[config.mk]
export PLATFORM = ihp-sg13g2
export DESIGN_NAME = gb_cpu_sequencer
export DESIGN_NICKNAME = d
export VERILOG_FILES = /design/src/rtl/gb_cpu_common_pkg.sv /design/src/rtl/gb_cpu_ime_ctrl.sv /design/src/rtl/gb_cpu_sequencer.sv
export SDC_FILE = /design/constraint.sdc
export NUM_CORES = 1
export LEC_CHECK = 0
export BUFFER_PORTS_ARGS = -buffer_cell sg13g2_buf_1
export CORE_UTILIZATION = 45
export CTS_BUF_LIST = sg13g2_buf_4
export CTS_CLUSTER_SIZE = 8
export DETAILED_ROUTE_END_ITERATION = 7
export HOLD_SLACK_MARGIN = 0.15
export PLACE_DENSITY_LB_ADDON = 0.25
export REMOVE_ABC_BUFFERS = 1
export SETUP_SLACK_MARGIN = 0.3
export SYNTH_ARGS = -nofsm -noshare
export SYNTH_HDL_FRONTEND = slang
export SYNTH_SLANG_ARGS = --single-unit
[constraint.sdc]
create_clock -name clk -period 1.84 [get_ports clk]
set_clock_uncertainty 0.1 [all_clocks]
set_input_delay 0.184 -clock clk [delete_from_list [all_inputs] [get_ports clk]]
set_output_delay 0.184 -clock clk [all_outputs]
set_load 0.02 [all_outputs]
[src/rtl/gb_cpu_common_pkg.sv]
`default_nettype none
// ============================================================================
// Module   : gb_cpu_common_pkg
// Purpose  : Shared control/schedule types and constants for the CPU core.
// Revision : 1.0  initial release
// ============================================================================
package gb_cpu_common_pkg;

  localparam int SCHED_DEPTH = 6;

  typedef enum logic [2:0] {
    ADDR_ZERO, ADDR_PC, ADDR_SP, ADDR_HL, ADDR_BC, ADDR_DE, ADDR_WZ, ADDR_HIGH_C
  } addr_sel_t;

  typedef enum logic [1:0] {IDU_NOP, IDU_INC, IDU_DEC} idu_op_t;

  typedef enum logic [3:0] {
    ALU_NOP, ALU_ADD, ALU_ADC, ALU_SUB, ALU_SBC, ALU_AND, ALU_XOR,
    ALU_OR, ALU_CP, ALU_INC, ALU_DEC, ALU_ROT, ALU_BIT
  } alu_op_t;

  typedef enum logic [1:0] {COND_NZ, COND_Z, COND_NC, COND_C} condition_code_t;

  typedef enum logic {S_BOOT, S_EXEC} seq_state_t;

  typedef struct packed {
    addr_sel_t       addr_sel;
    logic            bus_receive;
    logic            bus_drive;
    logic            ir_wren;
    idu_op_t         idu_op;
    logic            idu_to_pc;
    alu_op_t         alu_op;
    logic [3:0]      reg_wr_sel;
    logic            reg_wren;
    logic            flags_wren;
    logic            cc_check;
    condition_code_t cond;
    logic            enable_interrupts;
    logic            disable_interrupts;
  } control_signals_t;

  typedef struct packed {
    logic [2:0]                               m_cycles;
    control_signals_t [SCHED_DEPTH-1:0]       instruction_controls;
    logic                                     cb_prefix_next;
    logic                                     bit_cmd;
  } schedule_t;

  localparam control_signals_t CTRL_NOP = '{
    addr_sel: ADDR_ZERO, bus_receive: 1'b0, bus_drive: 1'b0, ir_wren: 1'b0,
    idu_op: IDU_NOP, idu_to_pc: 1'b0, alu_op: ALU_NOP, reg_wr_sel: 4'd0,
    reg_wren: 1'b0, flags_wren: 1'b0, cc_check: 1'b0, cond: COND_NZ,
    enable_interrupts: 1'b0, disable_interrupts: 1'b0
  };

  // Opcode fetch: PC on the address bus, data into IR, PC incremented by the IDU.
  localparam control_signals_t CTRL_FETCH = '{
    addr_sel: ADDR_PC, bus_receive: 1'b1, bus_drive: 1'b0, ir_wren: 1'b1,
    idu_op: IDU_INC, idu_to_pc: 1'b1, alu_op: ALU_NOP, reg_wr_sel: 4'd0,
    reg_wren: 1'b0, flags_wren: 1'b0, cc_check: 1'b0, cond: COND_NZ,
    enable_interrupts: 1'b0, disable_interrupts: 1'b0
  };

  // flags = {Z,N,H,C}
  function automatic logic checkCondition(input condition_code_t cc, input logic [3:0] flags);
    logic r;
    case (cc)
      COND_NZ: r = !flags[3];
      COND_Z:  r = flags[3];
      COND_NC: r = !flags[0];
      default: r = flags[0];
    endcase
    return r;
  endfunction

endpackage
`default_nettype wire

[src/rtl/gb_cpu_ime_ctrl.sv]
`default_nettype none
// ============================================================================
// Module   : gb_cpu_ime_ctrl
// Purpose  : Interrupt master enable with the one-instruction EI delay.
// Revision : 1.0  initial release
// ============================================================================
module gb_cpu_ime_ctrl (
  input  logic clk,
  input  logic rst_n,
  input  logic ei,
  input  logic di,
  input  logic instr_last,
  output logic ime
);

  logic r_ime;
  logic r_ei_pend;

  always_ff @(posedge clk or negedge rst_n) begin
    if (!rst_n) begin
      r_ime     <= 1'b0;
      r_ei_pend <= 1'b0;
    end else if (di) begin
      r_ime     <= 1'b0;
      r_ei_pend <= 1'b0;
    end else begin
      // A pending EI from an earlier instruction completes with this one.
      if (instr_last && r_ei_pend) r_ime <= 1'b1;
      if (ei)              r_ei_pend <= 1'b1;
      else if (instr_last) r_ei_pend <= 1'b0;
    end
  end

  assign ime = r_ime;

endmodule
`default_nettype wire

[src/rtl/gb_cpu_sequencer.sv]
`default_nettype none
// ============================================================================
// Module   : gb_cpu_sequencer
// Purpose  : M-cycle sequencer issuing one control word per cycle from the
//            decoder schedule. Optional stall input: GB_CPU_SEQ_STALL_EN.
// Revision : 1.0  initial release
// ============================================================================
module gb_cpu_sequencer
  import gb_cpu_common_pkg::*;
#(
  parameter int MAX_SLOTS = SCHED_DEPTH
) (
  input  logic             clk,
  input  logic             rst_n,
  input  schedule_t        schedule_i,
  input  logic [3:0]       flags_i,
  output control_signals_t ctrl_o,
  output logic             instr_start_o,
  output logic [2:0]       m_cycle_o,
  output logic             cb_mode_o,
  output logic             bit_cmd_o,
  output logic             ime_o
`ifdef GB_CPU_SEQ_STALL_EN
  ,
  input  logic             stall_i
`endif
);

  localparam logic [2:0] C_MAX_MCYC = 3'(MAX_SLOTS);

  function automatic logic [2:0] clamp_mcyc(input logic [2:0] raw);
    if (raw == 3'd0) return 3'd1;
    if (raw > C_MAX_MCYC) return C_MAX_MCYC;
    return raw;
  endfunction

  seq_state_t                       r_state, w_state_nxt;
  logic [2:0]                       r_idx, w_idx_nxt;
  control_signals_t [MAX_SLOTS-1:0] r_sched;
  logic [2:0]                       r_mcyc;
  logic                             r_bit_cmd, r_cb_next, r_cb_mode;
  logic                             w_stall, w_active, w_last, w_cc_false;
  logic                             w_cb_next, w_latch;
  logic [2:0]                       w_mcyc, w_last_idx;
  control_signals_t                 w_slot_ctrl;

`ifdef GB_CPU_SEQ_STALL_EN
  assign w_stall = stall_i;
`else
  assign w_stall = 1'b0;
`endif

  // Slot 0 runs straight off the decoder; later slots come from the latched copy.
  assign w_slot_ctrl = (r_idx == 3'd0) ? schedule_i.instruction_controls[0] : r_sched[r_idx];
  assign w_mcyc      = (r_idx == 3'd0) ? clamp_mcyc(schedule_i.m_cycles) : r_mcyc;
  assign w_cb_next   = (r_idx == 3'd0) ? schedule_i.cb_prefix_next : r_cb_next;
  assign w_last_idx  = w_mcyc - 3'd1;
  assign w_last      = (r_idx == w_last_idx);
  assign w_active    = (r_state == S_EXEC) && !w_stall;
  assign w_latch     = w_active && (r_idx == 3'd0);
  assign w_cc_false  = w_slot_ctrl.cc_check && !w_last
                       && !checkCondition(w_slot_ctrl.cond, flags_i);

  always_ff @(posedge clk or negedge rst_n) begin
    if (!rst_n) begin
      r_state <= S_BOOT;
      r_idx   <= 3'd0;
    end else begin
      r_state <= w_state_nxt;
      r_idx   <= w_idx_nxt;
    end
  end

  always_comb begin
    w_state_nxt   = r_state;
    w_idx_nxt     = r_idx;
    ctrl_o        = CTRL_NOP;
    instr_start_o = 1'b0;
    case (r_state)
      S_BOOT: begin
        ctrl_o      = CTRL_FETCH;
        w_state_nxt = S_EXEC;
        w_idx_nxt   = 3'd0;
      end
      S_EXEC: begin
        if (!w_stall) begin
          ctrl_o        = w_slot_ctrl;
          instr_start_o = (r_idx == 3'd0);
          if (w_last)          w_idx_nxt = 3'd0;
          else if (w_cc_false) w_idx_nxt = w_last_idx;
          else                 w_idx_nxt = r_idx + 3'd1;
        end
      end
      default: w_state_nxt = S_BOOT;
    endcase
    if (!rst_n) ctrl_o = CTRL_NOP;
  end

  always_ff @(posedge clk or negedge rst_n) begin
    if (!rst_n) begin
      r_sched   <= {MAX_SLOTS{CTRL_NOP}};
      r_mcyc    <= 3'd1;
      r_bit_cmd <= 1'b0;
      r_cb_next <= 1'b0;
      r_cb_mode <= 1'b0;
    end else begin
      if (w_latch) begin
        r_sched   <= schedule_i.instruction_controls;
        r_mcyc    <= clamp_mcyc(schedule_i.m_cycles);
        r_bit_cmd <= schedule_i.bit_cmd;
        r_cb_next <= schedule_i.cb_prefix_next;
      end
      // Prefix mode covers exactly the instruction after the one requesting it.
      if (w_active && w_last) r_cb_mode <= w_cb_next;
    end
  end

  gb_cpu_ime_ctrl u_ime (
    .clk        (clk),
    .rst_n      (rst_n),
    .ei         (w_active && w_slot_ctrl.enable_interrupts),
    .di         (w_active && w_slot_ctrl.disable_interrupts),
    .instr_last (w_active && w_last),
    .ime        (ime_o)
  );

  assign m_cycle_o = r_idx;
  assign cb_mode_o = r_cb_mode;
  assign bit_cmd_o = r_bit_cmd;

endmodule
`default_nettype wire

==> metrics, run 1 <==
outcome finished, violations left; failing checks fanout limit; Initial Utilization 46.6%; clock sink count 132; Comb pwr share 37.1%; Detailed Routing Iterations Pass 1 4; vias 5,947; Nets 1,173; number of buffers created by CTS 49; H-tree levels 5; I/O pin total 186; WL/cell 29.9 microns; max-fanout violation count 1; Yosys reg bits 132; vias in the first global route 6,530; startpoint types flop; RSZ-0062 raised after global routing yes; GRT Util Overall 10.3%; Die W 199 microns; synthesized area 12,100 sq um; die height 199 microns; Final min period 1730 ps; CP endpoint kind primary output; min-delay worst type input pin to asynchronous set/reset pin; 1st-iter DRT viols 366; largest net degree at the start of global routing 17; Reg2Reg Capture Point m_cycle_o[1]$_DFF_PN0_; core area 25,900 sq um; Reg-to-Reg Start m_cycle_o[1]$_DFF_PN0_; worst-path maximum fanout 6; switch share 25.0%; reg-to-reg setup timing slack 170 ps; Pint 0.00968 W; number of max-slew violations in the final report 0; net switching component of the power 0.00323 W; Fillers 1,107; Max VDD drop 7.78 mV; area delta synth->final 45.9%; placed insts 800; Leakage 695 nW; Final Hold Fails 0; Gate Count Post-Synth 566; Place WS 36.0 ps; clock power share 13.6%; global-route wire length before repair 46,700 microns; Synth Flop Type dfrbpq_1; initial antenna violation count 0; Vias/cell 5.83; sequential area share after synthesis 53.6%; grt ovf 0; share of cells above drive strength 1 15.6%; headroom to the max-slew limit 88.2%; synth warn 1; I/O Buffers 183; Routed Antenna Nets 0; routability cong. 0.548; total wire length 30,500 microns; Residual DRC 0; Pwr Total 0.0129 W; Crit path arrival time 1450 ps; antenna cells 0; Pwr per Cell Area 733 nW/um^2; DP Wirelength 20,800 microns; Tap Cells 0; Final Non-Filler Cells 1,020; Cell Rows 42; root buffer cell buf_4; Final setup viols 0; crit path kind flop to primary output; Max Cap Viol 0; Setup WS post-layout 109 ps; Avg Inst Size Synth 21.3 sq um; Reg2Reg Depth 10; CTS tree done; Worst Tran Pin Value 295 ps; crit share post-route 94.1%; Req. time, crit path 1560 ps; Flop pwr share 49.3%; TNS Setup 0 ps; clk slew on worst S/H paths 40 ps; Worst-Skew Late Latency 400 ps; CTS max path bufs 3; Die ar. 39,500 sq um; library cells used by synthesis 35; Fmax 0.578 GHz
per-layer routing:
layer	share of wire, %	track usage, %	up-vias	wire (microns)
Metal1	-	-	3036	-
Metal2	54	26.3	2795	16500
Metal3	44	16.0	116	13400
Metal4	2.1	0.0898	0	640
Metal5	0	0	-	0
cell families after synthesis:
family                    after synthesis  share of synthesized area, %
AOI/OAI and AO/OA                     112                          9.59
muxes                                 149                          23.4
other                                   1                        0.0601
xor gates and xnor gates                4                         0.481
buffers and inverters                  64                          5.58
and+or+nand+nor                       104                          7.31
DFF                                   132                          53.6
what timing repair did:
action / CTS / global route
gates resized for setup: 123 / 32
pin swaps: 22 / 21
cloned: 0 / 0
hold buffers: 128 / 0
hold endpoints to repair: 131 / 0
setup endpoints to repair: 127 / 87
setup buffers: 34 / 5
placed cells by master, fill, tap and decap left out, types with 8 or more instances in the layout:
cell type	n
buf_2	39
and2_1	21
buf_16	8
a21oi_1	53
mux2_1	142
a221oi_1	21
buf_1	229
buf_4	60
dlygate4sd3_1	128
dfrbpq_1	129
nor2_1	16
nand2_1	38
buf_8	28
inv_1	24
o21ai_1	24
registers in the layout (all words and copies together) (netlist names):
register	flops
u_ime.r_ei_pend	1
m_cycle_o	3
r_mcyc	3
u_ime.ime	1
bit_cmd_o	1
r_cb_next	1
cb_mode_o	1
r_state	1
r_sched	120
Yosys cell counts (all sizes together), types with 5 or more instances:
library cell	number	share of area, %
nor2b	6	0.48
buf	42	4.6
a221oi	21	2.5
mux2	143	22
nor2	21	1.3
and2	23	1.7
mux4	6	1.9
nand2b	5	0.38
inv	22	1.0
a22oi	7	0.63
nand2	39	2.4
a21oi	56	4.2
dfrbpq	132	54
o21ai	24	1.8
power groups by stage:
stage / clock network [W] / logic (W) / registers (W)
floorplan: 0 / 0.00271 / 0.00635
global placement: 0 / 0.00356 / 0.00633
detailed placement: 0 / 0.00362 / 0.00639
CTS: 0.00176 / 0.00454 / 0.00635
global route: 0.00192 / 0.00515 / 0.00647
finish: 0.00176 / 0.00479 / 0.00636
worst max-delay path: stages, from the launching register on:
cell      delay, ps
dfrbpq_2        260
buf_1           130
buf_8           100
mux2_1          190
mux4_1          200
and2_1           80
buf_2           100
worst max-delay path by stage:
| stage | startpoint | endpoint | slack (ps) | cells after the start |
|---|---|---|---|---|
| finish | m_cycle_o[1]$_DFF_PN0_ | ctrl_o[4] | 110 | 6 |
| global route | m_cycle_o[1]$_DFF_PN0_ | ctrl_o[4] | 4 | 6 |
| CTS | m_cycle_o[0]$_DFF_PN0_ | ctrl_o[17] | 110 | 9 |
| detailed placement | m_cycle_o[0]$_DFF_PN0_ | r_sched[94]$_DFFE_PN0P_ | 40 | 8 |
| global placement | m_cycle_o[0]$_DFF_PN0_ | ctrl_o[7] | 150 | 8 |
| floorplan | m_cycle_o[1]$_DFF_PN0_ | bit_cmd_o$_DFFE_PN0P_ | -740 | 4 |
per-stage QoR:
stage	utilization, %	instance area [sq um]	hold slack (ps)
final	68.0	17600	169
after global routing	68.0	17600	152
after CTS	66.8	17300	158
after detailed placement	52.3	13500	204
after global placement	52.3	13500	183
after floorplan	-	11500	181
final cells by class:
cell class,count,area (sq um),share of cell area [%]
Clock inverter,4,21.8,0.124
Multi-Input combinational cell,369,4970,28.2
Timing Repair Buffer,443,5290,30.0
Inverter,22,138,0.783
Clock buffer,49,711,4.04
Sequential cell,132,6470,36.7
Tie cell,1,7.26,0.0412
Power figures use the tool's default switching activity.
==> run 2: changes to the inputs <==
CORE_MARGIN = 20   (was not set)
clock period = 1.9 ns   (was 1.84 ns; I/O delays follow)
==> run 2 against run 1 <==
  * The run still ends with fanout limit unresolved
  * Worst setup slack improved by 120 ps
  * Combinational power is 2% higher
  * Sequential cell count stayed put
  * Die area grew 5.1%
  * First-iteration DRC count decreased by 14%
  * Non-clock buffer count grew 11
  * Final cell count rose by 1.1%
  * Critical path depth is 2 higher
  * Largest power group unchanged
==> metrics, run 2 (synthesis gave the netlist of run 1 again) <==
Residual DRC 0; fin area 17,900 sq um; clk slew on worst S/H paths 40 ps; Reg2Reg Depth 15; die height 204 microns; WP buf/inv 4; routability cong. 0.576; failing checks fanout limit; WL/cell 30.2 microns; Final Hold Fails 0; most common cell after layout, fill and taps aside buf_1; Setup WS post-layout 231 ps; grt ovf 0; Util after Layout 69.2%; Worst Tran Pin Value 231 ps; CP endpoint kind primary output; number of buffers created by CTS 49; initial antenna violation count 0; root buffer cell buf_4; Die W 204 microns; I/O pin total 186; max-fanout violation count 1; share of cells above drive strength 1 16.6%; Max VDD drop 10.0 mV; worst-path maximum fanout 6; startpoint types flop; Crit path arrival time 1380 ps; core area 25,900 sq um; global-route wire length before repair 47,200 microns; crit share post-route 87.9%; crit-path leading delay family buffers and inverters; Max Cap Viol 0; Pwr per Cell Area 711 nW/um^2; Initial Utilization 46.6%; Detailed Routing Iterations Pass 1 4; Nets 1,184; Cell Rows 42; number of max-slew violations in the final report 0; Worst-Skew Late Latency 390 ps; Tap Cells 0; outcome finished, violations left; clock sink count 132; headroom to the max-slew limit 90.8%; Fillers 1,097; GRT Util Overall 9.91%; area delta synth->final 48.5%; CTS tree done; vias 6,033; 1st-iter DRT viols 313; antenna cells 0; Die ar. 41,500 sq um; DP Wirelength 21,700 microns; H-tree levels 5; Hold EP m_cycle_o[1]$_DFF_PN0_; Leakage 683 nW; Worst path depth 8; vias in the first global route 6,593; Final min period 1670 ps; worst-path cell chain inv_4 -> buf_8 -> buf_2 -> a21oi_1 -> a221oi_1 -> a21oi_1 -> nor2_1 -> buf_2; Worst path slowest cell dfrbpq_2; crit path kind flop to primary output; Final setup viols 0; TNS Setup 0 ps; largest net degree at the start of global routing 17; Reg-to-Reg Start m_cycle_o[0]$_DFF_PN0_; max reg flops 120; slowest stage delay, CP 230 ps; min-delay worst type input pin to flop; CTS max path bufs 3; Min-Delay Path Depth 5; Place WS -202 ps; reg-to-reg setup timing slack 240 ps; Reg2Reg Capture Point u_ime.r_ei_pend$_DFFE_PN0P_; Pwr Total 0.0127 W; RSZ-0062 raised after global routing yes; most frequent cells in the layout buf_1 (236), mux2_1 (142), dfrbpq_1 (129); Vias/cell 5.85; Fmax 0.599 GHz; I/O Buffers 183; total wire length 31,100 microns; Routed Antenna Nets 0; DP Area 13,600 sq um; Min-Delay Startpoint flags_i[0]; largest register by flop count r_sched; Req. time, crit path 1610 ps
[run 2: cell types whose count changed in the layout (fill, tap and decap cells not counted), moves of 2 or more]
cell | previous run | this run
a21oi_2 | 3 | 9
nor2_1 | 16 | 18
buf_8 | 28 | 26
buf_2 | 39 | 44
buf_1 | 229 | 236
buf_4 | 60 | 56
buf_16 | 8 | 15
dlygate4sd3_1 | 128 | 126
a21oi_1 | 53 | 47
nor2_2 | 5 | 3
[run 2: per-layer routing]
layer / global-route usage [%] / share of wire, % / wire (microns)
Metal5: 0 / 0.077 / 24
Metal4: 0.286 / 2.3 / 719
Metal3: 15.8 / 44 / 13500
Metal2: 24.5 / 54 / 16800
[run 2: worst max-delay path by stage]
stage / start / to / slack [ps]
floorplan: m_cycle_o[1]$_DFF_PN0_ / bit_cmd_o$_DFFE_PN0P_ / -680
global placement: m_cycle_o[1]$_DFF_PN0_ / r_sched[36]$_DFFE_PN0P_ / 230
detailed placement: m_cycle_o[1]$_DFF_PN0_ / r_sched[39]$_DFFE_PN0P_ / -200
CTS: m_cycle_o[0]$_DFF_PN0_ / ctrl_o[6] / 210
global route: m_cycle_o[0]$_DFF_PN0_ / ctrl_o[22] / 110
finish: m_cycle_o[0]$_DFF_PN0_ / ctrl_o[10] / 230
[run 2: repair_timing]
action / CTS / global route
hold endpoints to repair: 130 / 0
gates resized for setup: 151 / 23
setup buffers: 44 / 7
pin swaps: 31 / 25
hold buffers: 126 / 0
setup endpoints to repair: 89 / 47
[run 2: cell type report]
class / instances / area, sq um / share of cell area [%]
Clock inverter: 4 / 21.8 / 0.121
Multi-Input combinational cell: 369 / 5010 / 27.9
Timing Repair Buffer: 454 / 5560 / 31.0
Tie cell: 1 / 7.26 / 0.0405
Clock buffer: 49 / 711 / 3.97
Sequential cell: 132 / 6470 / 36.1
Inverter: 22 / 138 / 0.769
[run 2: power breakdown]
part           internal [W]  switching, W
Sequential          0.00565      0.000518
Combinational       0.00294       0.00194
Clock              0.000945      0.000742
[run 2: worst reg2reg max path: stages, from the launching register on]
cell      delay [ps]
dfrbpq_2         240
inv_4             80
nor2_2           130
buf_8            120
a22oi_1           90
o21ai_1          140
buf_1            100
buf_1             60
buf_1             60
buf_1             60
buf_1             60
buf_1             60
buf_1             60
buf_1             60
buf_1             60
a21oi_1           60
[run 2: per-stage QoR]
| stage | hold slack, ps | instances |
|---|---|---|
| detailed placement | 187 | 801 |
| finish | 194 | 1031 |
| floorplan | 185 | 524 |
| global route | 158 | 1031 |
| global placement | 187 | 799 |
| CTS | 166 | 1024 |
==> run 3: changes to the inputs <==
==> constraint.sdc (replaced) <==
create_clock -name clk -period 1.9 [get_ports clk]
set_clock_uncertainty 0.1 [all_clocks]
set_input_delay 0.19 -clock clk [delete_from_list [all_inputs] [get_ports clk]]
set_output_delay 0.19 -clock clk [all_outputs]
set_load 0.1 [all_outputs]
==> run 3 against run 2 <==
  * The run still ends with fanout limit unresolved
  * Combinational power rose by 11%
  * Sequential cell count did not move
  * Register-to-register slack got worse by 40 ps
  * Final cell count fell by 1.5%
  * Die area did not move
  * Critical path depth fell by 1
  * Non-clock buffer count fell by 15
  * Critical endpoint is now ctrl_o[5]
==> metrics, run 3 (synthesis gave the netlist of run 1 again) <==
DP Wirelength 21,200 microns; largest register by flop count r_sched; Place WS 168 ps; Nets 1,169; WL/cell 31.3 microns; Worst path slowest cell dfrbpq_2; TNS Setup 0 ps; I/O pin total 186; die height 204 microns; fin area 18,000 sq um; WP buf/inv 4; Max VDD drop 8.82 mV; root buffer cell buf_4; max-fanout violation count 1; min-delay worst type input pin to flop; slowest stage delay, CP 240 ps; routability cong. 0.585; Leakage 694 nW; Setup WS post-layout 76.1 ps; CTS max path bufs 3; number of max-slew violations in the final report 0; outcome finished, violations left; startpoint types flop; GRT Util Overall 10.2%; largest net degree at the start of global routing 17; CTS tree done; Routed Antenna Nets 0; headroom to the max-slew limit 82.5%; Die ar. 41,500 sq um; failing checks fanout limit; grt ovf 0; core area 25,900 sq um; Worst-Skew Late Latency 400 ps; Final Hold Fails 0; clock power share 12.8%; vias in the first global route 6,528; vias 6,075; H-tree levels 5; global-route wire length before repair 48,000 microns; Pwr per Cell Area 739 nW/um^2; crit path kind flop to primary output; Tap Cells 0; crit-path leading delay family buffers and inverters; Comb pwr share 40.9%; net switching component of the power 0.00372 W; Fillers 1,043; Final min period 1820 ps; switch share 28.0%; most frequent CP cell buf_8; initial antenna violation count 0; DP Area 13,900 sq um; Vias/cell 5.98; CP endpoint kind primary output; Detailed Routing Iterations Pass 1 4; antenna cells 0; max reg flops 120; Die W 204 microns; area delta synth->final 49.0%; Initial Utilization 46.6%; Fmax 0.548 GHz; Final setup viols 0; crit share post-route 96.0%; Crit path arrival time 1530 ps; Cell Rows 42; Worst Tran Pin Value 438 ps; I/O Buffers 183; Util after Layout 69.4%; total wire length 31,800 microns; Pint 0.00958 W; worst-path cell chain buf_1 -> or3_2 -> buf_8 -> buf_16 -> o21ai_1 -> nor2_2 -> buf_8; Req. time, crit path 1610 ps; clk slew on worst S/H paths 40 ps; most frequent cells in the layout buf_1 (216), mux2_1 (142), dfrbpq_1 (128), dlygate4sd3_1 (128), buf_4 (63); Residual DRC 0; number of buffers created by CTS 49; share of cells above drive strength 1 18.5%; 1st-iter DRT viols 354; worst-path maximum fanout 8; Max Cap Viol 0; RSZ-0062 raised after global routing yes; Flop pwr share 46.3%; clock sink count 132; most common cell after layout, fill and taps aside buf_1
-- run 3: cell type report --
class	instances	area [sq um]	share of cell area [%]
inverters	22	131	0.726
tie cells	1	7.26	0.0403
multi-input cells	369	5050	28.1
flip-flops and latches	132	6470	36.0
clock buffers	49	711	3.95
repair buffers	439	5590	31.1
clock inverters	4	21.8	0.121
-- run 3: metal layers --
layer | vias up | GRT usage [%] | wire length (microns)
Metal1 | 3033 | - | -
Metal3 | 160 | 15.1 | 13100
Metal2 | 2882 | 26.8 | 17600
Metal5 | - | 0 | 0
Metal4 | 0 | 0.265 | 1060
-- run 3: power by group through the flow --
stage | registers, W | clock network, W | logic (W)
2_1_floorplan | 0.00630 | 0 | 0.00304
3_3_place_gp | 0.00614 | 0 | 0.00415
3_5_place_dp | 0.00618 | 0 | 0.00423
4_1_cts | 0.00615 | 0.00170 | 0.00513
5_1_grt | 0.00626 | 0.00185 | 0.00578
6_report | 0.00616 | 0.00170 | 0.00544
-- run 3: worst paths after layout --
kind                                             start                        to  slack, ps  cells past startpoint
worst max-delay path            m_cycle_o[0]$_DFF_PN0_                 ctrl_o[5]         80                      7
worst min-delay path                        flags_i[3]    m_cycle_o[1]$_DFF_PN0_        190                      5
worst max register to register  m_cycle_o[1]$_DFF_PN0_    m_cycle_o[0]$_DFF_PN0_        200                     10
worst min register to register   u_ime.ime$_DFFE_PN0P_     u_ime.ime$_DFFE_PN0P_        210                      2
max in group asynchronous                        rst_n  r_sched[103]$_DFFE_PN0P_        850                      5
min in group asynchronous                        rst_n   r_sched[43]$_DFFE_PN0P_        280                      3
-- run 3: through the flow --
step           instances  total power (W)  hold slack (ps)
2_1_floorplan        524          0.00934              185
3_3_place_gp         793           0.0103              180
3_5_place_dp         793           0.0104              200
4_1_cts             1010           0.0130              165
5_1_grt             1016           0.0139              170
6_report            1016           0.0133              194
-- run 3: repair_timing --
action	4_1_cts	5_1_grt
setup buffers	36	6
endpoints found under the setup margin	76	105
hold endpoints to repair	131	0
pin swaps	25	27
gates cloned	0	0
hold buffers	128	0
resized for setup	115	39
-- run 3: worst min-delay path: stages --
cell    delay (ps)
buf_1           60
mux2_1         120
mux2_2         150
and2_1         100
nor3_2          40
